File: src/rtl/mem_write_checker_pkg.sv
// Shared types for the data-memory write checker: FSM states, fail causes
// and the per-write classification produced by wrchk_match.
package mem_write_checker_pkg;

  localparam int FAIL_CODE_W = 3;

  typedef enum logic [1:0] {
    IDLE,
    RUN,
    PASS,
    FAIL
  } state_e;

  typedef enum logic [FAIL_CODE_W-1:0] {
    NONE          = 3'd0,
    UNEXP_ADDR    = 3'd1,
    DATA_MISMATCH = 3'd2,
    ORDER         = 3'd3,
    TIMEOUT       = 3'd4
  } fail_code_e;

  typedef enum logic [2:0] {
    CLS_MATCH,
    CLS_IGNORE,
    CLS_ORDER,
    CLS_DATA,
    CLS_UNEXP
  } wr_class_e;

  function automatic fail_code_e codeOf(input wr_class_e cls);
    case (cls)
      CLS_ORDER: return ORDER;
      CLS_DATA:  return DATA_MISMATCH;
      CLS_UNEXP: return UNEXP_ADDR;
      default:   return NONE;
    endcase
  endfunction

endpackage

File: src/rtl/wrchk_match.sv
// Combinational classifier: decides how one monitored write relates to the
// expected-write table (match / ignore / order / data / unexpected).
module wrchk_match
  import mem_write_checker_pkg::*;
#(
  parameter int ADDR_W  = 32,
  parameter int DATA_W  = 32,
  parameter int NUM_EXP = 4,
  parameter int ORDERED = 1,
  parameter int IDX_W   = 2
) (
  input  logic [ADDR_W-1:0]         wrAddr,
  input  logic [DATA_W-1:0]         wrData,
  input  logic [NUM_EXP*ADDR_W-1:0] expAddr,
  input  logic [NUM_EXP*DATA_W-1:0] expData,
  input  logic [NUM_EXP-1:0]        matched,
  input  logic [IDX_W-1:0]          idx,
  input  logic [ADDR_W-1:0]         ignLo,
  input  logic [ADDR_W-1:0]         ignHi,
  output wr_class_e                 wrClass,
  output logic [IDX_W-1:0]          matchIdx
);

  logic [NUM_EXP-1:0] addrEq;
  logic [NUM_EXP-1:0] fullEq;
  logic hitMatch, hitOrder, hitData, hitRehit, inWindow;

  for (genvar k = 0; k < NUM_EXP; k++) begin : g_cmp
    assign addrEq[k] = (expAddr[k*ADDR_W +: ADDR_W] == wrAddr);
    assign fullEq[k] = addrEq[k] && (expData[k*DATA_W +: DATA_W] == wrData);
  end

  // An inverted window (lo > hi) naturally contains no address.
  assign inWindow = (wrAddr >= ignLo) && (wrAddr <= ignHi);

  always_comb begin
    hitMatch = 1'b0;
    hitOrder = 1'b0;
    hitData  = 1'b0;
    hitRehit = 1'b0;
    matchIdx = '0;
    for (int unsigned k = 0; k < NUM_EXP; k++) begin
      if (ORDERED != 0) begin
        if ((IDX_W'(k) == idx) && fullEq[k]) begin
          hitMatch = 1'b1;
          matchIdx = IDX_W'(k);
        end else if ((IDX_W'(k) > idx) && !matched[k] && fullEq[k]) begin
          hitOrder = 1'b1;
        end
      end else begin
        if (!matched[k] && fullEq[k] && !hitMatch) begin
          hitMatch = 1'b1;
          matchIdx = IDX_W'(k);
        end
        if (matched[k] && fullEq[k]) hitRehit = 1'b1;
      end
      if (!matched[k] && addrEq[k] && !fullEq[k]) hitData = 1'b1;
    end
  end

  always_comb begin
    wrClass = CLS_UNEXP;
    if (hitMatch)                  wrClass = CLS_MATCH;
    else if (inWindow || hitRehit) wrClass = CLS_IGNORE;
    else if (hitOrder)             wrClass = CLS_ORDER;
    else if (hitData)              wrClass = CLS_DATA;
  end

endmodule

File: config.mk
export PLATFORM = asap7
export DESIGN_NAME = wrchk_match
export DESIGN_NICKNAME = d
export VERILOG_FILES = /design/src/rtl/mem_write_checker_pkg.sv /design/src/rtl/wrchk_match.sv
export SDC_FILE = /design/constraint.sdc
export NUM_CORES = 1
export LEC_CHECK = 0
export BUFFER_PORTS_ARGS = -buffer_cell BUFx2_ASAP7_75t_R
export CAP_MARGIN = 15
export CORE_MARGIN = 1
export CORE_UTILIZATION = 25
export CORNER = BC
export DETAILED_ROUTE_END_ITERATION = 8
export GPL_TIMING_DRIVEN = 0
export SLEW_MARGIN = 5
export SYNTH_ARGS = -nofsm -noshare
export SYNTH_HDL_FRONTEND = slang
export SYNTH_SLANG_ARGS = --single-unit
File: constraint.sdc
# times in ps, capacitances in fF
create_clock -name vclk -period 640
set_clock_uncertainty 15 [all_clocks]
set_input_delay 128 -clock vclk [all_inputs]
set_output_delay 128 -clock vclk [all_outputs]
set_load 2 [all_outputs]
==> metrics.txt, run 1 <==
status finished, final reports clean; P_int 0.1602 mW; max-slew violations 0; Post-DP Area 111.5 um^2; CP top delay family simple AND/OR/NAND/NOR gates; sequential share of power 0%; number of global-route vias before repair 7,634; Cells after Synth between 600 and 700; die area 400.6 um^2; Post-synth top cells XNOR2x2 (160), XOR2x2 (118), INVx1 (64); Hold Vio Cnt, Final 0; fillers 1,599; final setup violation count 0; Site Rows 66; placed cell count between 1,000 and 1,500; highest clock rate 1948 MHz; wire length on M4 518 um; net switching power 0.08546 mW; post-CTS sizing 0; share of cells above drive strength 1 between 70% and 80%; Synth area leaders XNOR2x2 (32%), XOR2x2 (23%), AND4x1 (4.7%), OR4x1 (4.3%), INVx1 (3.4%); core area 320.4 um^2; Leakage approximately 80 nW; Layout Utilization 34.78%; postcts setup bufs 0; DR DRC count 0; FFs & Latches 0; CP Data Required Time 497 ps; Avg Vias per Cell 6.731; total grt overflow 0; # clk buffers 0; slowest stage delay, CP 39 ps; crit path kind primary input to output pin; pwr/cell area ~2200 nW/um^2; Pre-antenna DRT Iters 4; CP arrival 370 ps; Antenna Cells 0; M2 wire length about 1100 um; area share of the largest cell type after synthesis 31.62%; FF/Latch Area 0 um^2; Post-Syn Area 81.15 um^2; cts hold-fix bufs 0; first-pass GRT wire length 4679 um; routed len/inst about 2.9 um; fin crit share 80.23%; Synth cell types 35; switching fraction of total power 34.78%; crit path time final 513.5 ps; DIE WIDTH 20.02 um; Bufs and invs on worst path 2; largest net degree at the start of global routing 11; Post-Layout Inst Area 111.5 um^2; crit-path cells BUFx4f -> XOR2x2 -> OR4x1 -> OR4x1 -> OR5x1 -> OR5x1 -> AND3x2 -> NAND2x1 -> AND3x2 -> BUFx2; cell with the most instances after synthesis XNOR2x2; routed vias between 7,000 and 8,000; clock group share of total power 0%; Layout area overhead 37.35%; crit path max-delay cell type OR5x1; Die Y 20.02 um; gp weighted congestion 0.6055; measured slew at the worst slew-check pin 43.71 ps; post-layout net count 1,396; Slew HR a little under nine tenths; final non-filler cell total 1,136; leading area contributor after synthesis XNOR2x2; Initial DRC Count 90; Worst VDD drop 0.2518 mV; Mapped Nets 1,031; Seq/Total Area, Yosys 0%; # IOs 395; Initial Util between 20 and 30%; M3 wire len 1522 um; Comb pwr share 100.0%; PortBufs 363; Routed Antenna Nets 0; Post-DP HPWL 3109 um; crit end category output pin; RSZ-0062 raised after global routing no; worst hold path class primary input to output pin; yosys warns 1; maximum fanout along the worst path 6; syn_area_per_cell 0.1266 um^2; DRT Wirelength 3348 um; MaxCap Viol Count 0; GRT Util Overall approximately 9.7%; setup TNS 0 ps; Worst setup SP type primary input
-- kinds of logic (layout without fill, tap and decap cells) --
group,after synthesis,after routing,synth area share (%)
AND/OR/NAND/NOR,156,156,19.30
adder cells (fa/ha/maj),17,17,2.749
buffers and inverters,97,460,8.085
AO/OA/AOI/OAI,88,88,13.85
XOR/XNOR,283,283,56.02
-- final cells by class --
type	instances	area (um^2)	share of cell area [%]
multi-input combinational	544	74.59	66.92
timing repair buffer	363	26.46	23.74
tap	132	3.849	3.453
buffer	32	3.703	3.322
inverter	65	2.858	2.564
-- final timing paths --
| path | startpoint | end | slack [ps] | cells past startpoint |
|---|---|---|---|---|
| max | wrAddr[3] | wrClass[1] | 127 | 10 |
| min | idx[1] | matchIdx[1] | 291 | 4 |
-- cell usage in the layout, fill, tap and decap left out, drive strengths merged, types with 3 or more instances in the layout --
master    n
AO21     13
AND2     14
AO22     10
MAJ      17
OA211    12
NOR2      7
OR4      34
INV      65
OA22     11
OR5      15
AOI22     9
AND3      4
OR3       6
OR2       9
OAI22     9
AND5      9
XNOR2   160
AOI21     3
NAND2    17
AND4     38
XOR2    123
AO221     7
NAND3     3
BUF     395
OA21      9
-- power by group through the flow --
stage	Combinational (mW)	Clock, mW	Sequential, mW
floorplan	0.165	0	0
global placement	0.245	0	0
detailed placement	0.246	0	0
CTS	0.247	0	0
global route	0.254	0	0
finish	0.246	0	0
-- stage by stage --
stage                     setup WS [ps]  power, mW  hold WS, ps
after floorplan                   166.2     0.1646        259.5
after global placement            124.1     0.2449        291.7
after detailed placement          124.2     0.2462        291.6
after CTS                         123.8     0.2467        291.7
after global routing              117.3     0.2538        294.6
final                             126.5     0.2457        290.9
-- per-layer routing --
metal	share of wire, %	GRT usage, %
M3	45	19.62
M2	34	18.20
M5	5.4	2.890
M7	0	0
M6	0	0
M4	15	6.418
No activity file was read; power rests on OpenSTA's default activity.
==> inputs of run 2 (changes only) <==
--- a/config.mk
+++ b/config.mk
@@ -5,6 +5,7 @@
 export SDC_FILE = /design/constraint.sdc
 export NUM_CORES = 1
 export LEC_CHECK = 0
+export ABC_AREA = 1
 export BUFFER_PORTS_ARGS = -buffer_cell BUFx2_ASAP7_75t_R
 export CAP_MARGIN = 15
 export CORE_MARGIN = 1
==> constraint.sdc (replaced) <==
# times in ps, capacitances in fF
create_clock -name vclk -period 415
set_clock_uncertainty 15 [all_clocks]
set_input_delay 83 -clock vclk [all_inputs]
set_output_delay 83 -clock vclk [all_outputs]
set_load 2 [all_outputs]
==> run 2 against run 1 <==
Against the previous run: combinational power rose by 97%; critical path type unchanged; flip-flop and latch count did not move; synthesized area rose by 36%; power rose by 97%; worst hold slack got worse by 84 ps; first-iteration DRC count fell by 43%; global-route usage fell by 2.9 points; non-clock buffer count did not move; wire length fell by 9.7%; critical endpoint unchanged; utilization fell by 2.4 points; setup slack got worse by 88 ps; synthesized cell count rose by 47%.
==> metrics.txt, run 2 <==
status finished, final reports clean; # clk buffers 0; Worst setup SP type primary input; cts hold-fix bufs 0; gp weighted congestion 0.5801; maximum fanout along the worst path 5; FFs & Latches 0; Routed Antenna Nets 0; area share of the largest cell type after synthesis between 10% and 20%; largest net degree at the start of global routing 10; share of cells above drive strength 1 ~50%; CP Data Required Time 317 ps; Mapped Nets 1,330; Die Y 23.04 um; core area between 400 and 500 um^2; Layout Utilization 32.43%; Avg Vias per Cell 5.535; leading area contributor after synthesis XOR2x2; Pre-antenna DRT Iters 4; postcts setup bufs 0; Slew HR 89.08%; routed len/inst 2.075 um; highest clock rate approximately 2700 MHz; Worst VDD drop between 0.8 and 0.9 mV; Post-DP HPWL 2904 um; Antenna Cells 0; post-CTS sizing 0; crit path max-delay cell type XOR2x2; FF/Latch Area 0 um^2; Cells after Synth 940; Post-Syn Area 110.7 um^2; number of global-route vias before repair 8,561; commonest cells after routing, fill and taps aside BUFx2 (363), NOR2x1 (175), NAND2x1 (168), XOR2x2 (126), INVx1 (94); MaxCap Viol Count 0; worst hold path class primary input to output pin; routed vias 8,064; final setup violation count 0; worst hold path cell count 4; RSZ-0062 raised after global routing no; # IOs 395; Hold Vio Cnt, Final 0; total grt overflow 0; Initial Util 25.34%; syn_area_per_cell between 0.1 and 0.15 um^2; total power 0.4841 mW; CP top delay family simple AND/OR/NAND/NOR gates; crit-path cells BUFx2 -> XOR2x2 -> NOR2x1 -> NAND2x1 -> NOR2x1 -> NAND2x1 -> NOR2x1 -> NAND3x1 -> NAND2x2 -> NOR2x2 -> INVx2 -> NOR2x2 -> NOR2x2 -> BUFx2; Hold EP matchIdx[0]; CP arrival 278 ps; Initial DRC Count 51; PortBufs 363; Leakage 102.5 nW; Synth area leaders XOR2x2 (18%), NOR2x1 (14%), NAND2x1 (13%), XNOR2x1 (12%), XNOR2x2 (9.0%); most common cell after layout, fill and taps aside BUFx2; Site Rows 77; Seq/Total Area, Yosys 0%; pwr/cell area 3418 nW/um^2; crit path time final between 300 and 400 ps; Layout area overhead 27.97%; fillers 2,133; GRT Util Overall 6.768%; crit end category output pin; setup TNS 0 ps; post-layout net count 1,695; measured slew at the worst slew-check pin 34.95 ps; cell with the most instances after synthesis NOR2x1; first-pass GRT wire length 4526 um; slowest stage delay, CP 27 ps; Bufs and invs on worst path 3; DIE WIDTH 23.04 um; Synth cell types 27; Post-synth top cells NOR2x1 (175), NAND2x1 (168), XOR2x2 (126); die area 530.8 um^2; max-slew violations 0; crit path kind primary input to output pin; hold wc startpoint idx[1]; fin crit share 90.63%; DRT Wirelength 3024 um; DR DRC count 0; yosys warns 1
[run 2: changes by cell type in the layout (fill, tap and decap cells not counted), moves of 48 or more]
| cell | before | now |
|---|---|---|
| NAND2x1 | 17 | 168 |
| NOR2x1 | 7 | 175 |
| XNOR2x1 | 0 | 77 |
| XNOR2x2 | 160 | 62 |
| XOR2x1 | 5 | 53 |
[run 2: worst max path at each step]
stage / startpoint / endpoint / slack (ps) / cells after the start
6_report: wrData[16] / wrClass[1] / 39 / 14
5_1_grt: wrData[0] / wrClass[1] / 29 / 14
4_1_cts: wrData[16] / wrClass[1] / 37 / 14
3_5_place_dp: wrData[16] / wrClass[1] / 37 / 14
3_3_place_gp: wrData[16] / wrClass[1] / 39 / 14
2_1_floorplan: wrAddr[31] / wrClass[1] / 84 / 13
[run 2: power breakdown]
group	switching, mW	leakage (nW)	internal (mW)	total [mW]
logic	0.212	102	0.272	0.484
clock network	0	0	0	0
registers	0	0	0	0
total	0.212	102	0.272	0.484
[run 2: area by class of cell]
| cell class | instances | area [um^2] | share of cell area [%] |
|---|---|---|---|
| Tap cell | 154 | 4.491 | 3.171 |
| Multi-Input combinational cell | 805 | 101.3 | 71.56 |
| Buffer | 32 | 4.666 | 3.295 |
| Timing Repair Buffer | 363 | 26.46 | 18.69 |
| Inverter | 103 | 4.651 | 3.284 |
[run 2: kinds of logic (layout without fill, tap and decap cells)]
group                      after synthesis  count (layout)  synth area share [%]
AOI/OAI and AO/OA                       39              39                 4.216
xor gates and xnor gates               318             318                 47.80
adders and majority gates               30              30                 3.557
buffers and inverters                  135             498                 8.419
and+or+nand+nor                        418             418                 36.01
[run 2: metal layers]
layer	global-route usage [%]	vias to the layer above	wire length, um
M1	-	3334	-
M2	14.02	3990	1067
M3	12.64	528	1286
M4	3.238	212	370
M5	3.495	0	300
M6	0	0	0
M7	0	-	0
[run 2: stage by stage]
step	cell area [um^2]	cells	setup WS (ps)	hold WS [ps]
after floorplan	110.7	940	83.90	179.4
after global placement	141.6	1457	39.31	207.9
after detailed placement	141.6	1457	37.21	208.1
after CTS	141.6	1457	37.09	208.3
after global routing	141.6	1457	28.81	210.5
final	141.6	1457	38.88	207.3
==> inputs of run 3 (changes only) <==
--- a/config.mk
+++ b/config.mk
@@ -8,6 +8,7 @@
 export ABC_AREA = 1
 export BUFFER_PORTS_ARGS = -buffer_cell BUFx2_ASAP7_75t_R
 export CAP_MARGIN = 15
+export CORE_ASPECT_RATIO = 0.7
 export CORE_MARGIN = 1
 export CORE_UTILIZATION = 25
 export CORNER = BC
==> run 3 against run 2 <==
Against the previous run: setup slack improved by 2.5 ps; first-iteration DRC count up 29%; via count down 0.14%; fmax grew 0.66%; count of clock-buffer cells in the layout stayed put; flip-flop and latch count is the same; critical endpoint unchanged; largest cell class unchanged.
==> metrics.txt, run 3 (same netlist as run 2, synthesis figures left out) <==
status finished, final reports clean; maximum fanout along the worst path 5; core area about 430 um^2; Initial DRC Count 66; routed vias 8,053; DRT Wirelength slightly above 3000 um; Antenna Cells 0; crit-path cells BUFx2 -> XOR2x2 -> NOR2x1 -> NAND2x1 -> NOR2x1 -> NAND2x1 -> NOR2x1 -> NAND3x1 -> NAND2x2 -> NOR2x2 -> INVx2 -> NOR2x2 -> NOR2x2 -> BUFx2; MaxCap Viol Count 0; number of global-route vias before repair roughly 8,600; PortBufs approximately 360; routed len/inst 2.115 um; post-CTS sizing 0; commonest cells after routing, fill and taps aside BUFx2 (363), NOR2x1 (175), NAND2x1 (168), XOR2x2 (126), INVx1 (94); Leakage 102.5 nW; final setup violation count 0; setup TNS 0 ps; CP Data Required Time 317 ps; die area around 530 um^2; crit path max-delay cell type XOR2x2; GRT Util Overall 6.935%; total grt overflow 0; Site Rows 64; # clk buffers 0; Slew HR just under 90%; Worst setup SP type primary input; highest clock rate 2676 MHz; Die Y just under 20 um; postcts setup bufs 0; Worst VDD drop 0.7563 mV; crit path time final 373.7 ps; pwr/cell area 3419 nW/um^2; DR DRC count 0; Routed Antenna Nets 0; FF/Latch Area 0 um^2; Layout area overhead 28.16%; share of cells above drive strength 1 50.73%; FFs & Latches 0; cts hold-fix bufs 0; DIE WIDTH 27.15 um; gp weighted congestion 0.5719; most common cell after layout, fill and taps aside BUFx2; critical path endpoint wrClass[1]; dpl ws 36.26 ps; Post-DP HPWL 3009 um; slowest stage delay, CP around 27 ps; crit end category output pin; Critical Path Start wrData[3]; CP arrival about 280 ps; max-slew violations 0; Avg Vias per Cell 5.501; post-layout net count about 1,700; RSZ-0062 raised after global routing no; measured slew at the worst slew-check pin between 30 and 40 ps; worst hold path class primary input to output pin; Initial Util ~26%; final setup margin 41.34 ps; largest net degree at the start of global routing 10; first-pass GRT wire length 4571 um; Hold Vio Cnt, Final 0; fin crit share 90.04%; crit path kind primary input to output pin; Pre-antenna DRT Iters 3; # IOs 395
-- run 3: layer usage --
| metal | GRT usage (%) | wire length (um) | up-vias | part of all wire [%] |
|---|---|---|---|---|
| M6 | 0 | 0 | 0 | 0 |
| M2 | 13.63 | 1024 | 3965 | 33 |
| M4 | 4.468 | 485 | 197 | 16 |
| M7 | 0 | 0 | - | 0 |
| M5 | 3.618 | 299 | 0 | 9.7 |
| M1 | - | - | 3332 | - |
| M3 | 12.59 | 1288 | 559 | 42 |
-- run 3: per-stage QoR --
stage          area [um^2]  util [%]  hold WS, ps  cells  total power [mW]
6_report             141.8     32.68        208.1   1464            0.4849
5_1_grt              141.8     32.68        211.5   1464            0.5059
4_1_cts              141.8     32.68        209.0   1464            0.4894
3_5_place_dp         141.8     32.68        209.0   1464            0.4887
3_3_place_gp         141.8     32.68        208.0   1464            0.4842
2_1_floorplan        110.7         -        179.4    940            0.3583
-- run 3: worst min path at each step --
stage                       from           to  slack, ps  cells past startpoint
after detailed placement  idx[1]  matchIdx[0]        209                      4
after CTS                 idx[1]  matchIdx[0]        209                      4
after floorplan           idx[1]  matchIdx[0]        179                      2
after global routing      idx[1]  matchIdx[0]        212                      4
final                     idx[1]  matchIdx[0]        208                      4
after global placement    idx[1]  matchIdx[0]        208                      4
-- run 3: area by class of cell --
| cell class | instances | area [um^2] |
|---|---|---|
| tap | 161 | 4.695 |
| multi-input combinational | 805 | 101.3 |
| inverter | 103 | 4.651 |
| buffer | 32 | 4.666 |
| timing repair buffer | 363 | 26.46 |
| fill | 2099 | 292.1 |
-- run 3: where the power goes --
group	internal (mW)	switching [mW]	leakage [nW]
clock	0	0	0
sequential	0	0	0
combinational	0.272	0.213	102
total	0.272	0.213	102
-- run 3: worst max-delay path, delay by kind of cell --
family / cells / cell delay, ps
XOR/XNOR: 1 / 27
buffers and inverters: 3 / 41
AND/OR/NAND/NOR: 10 / 120
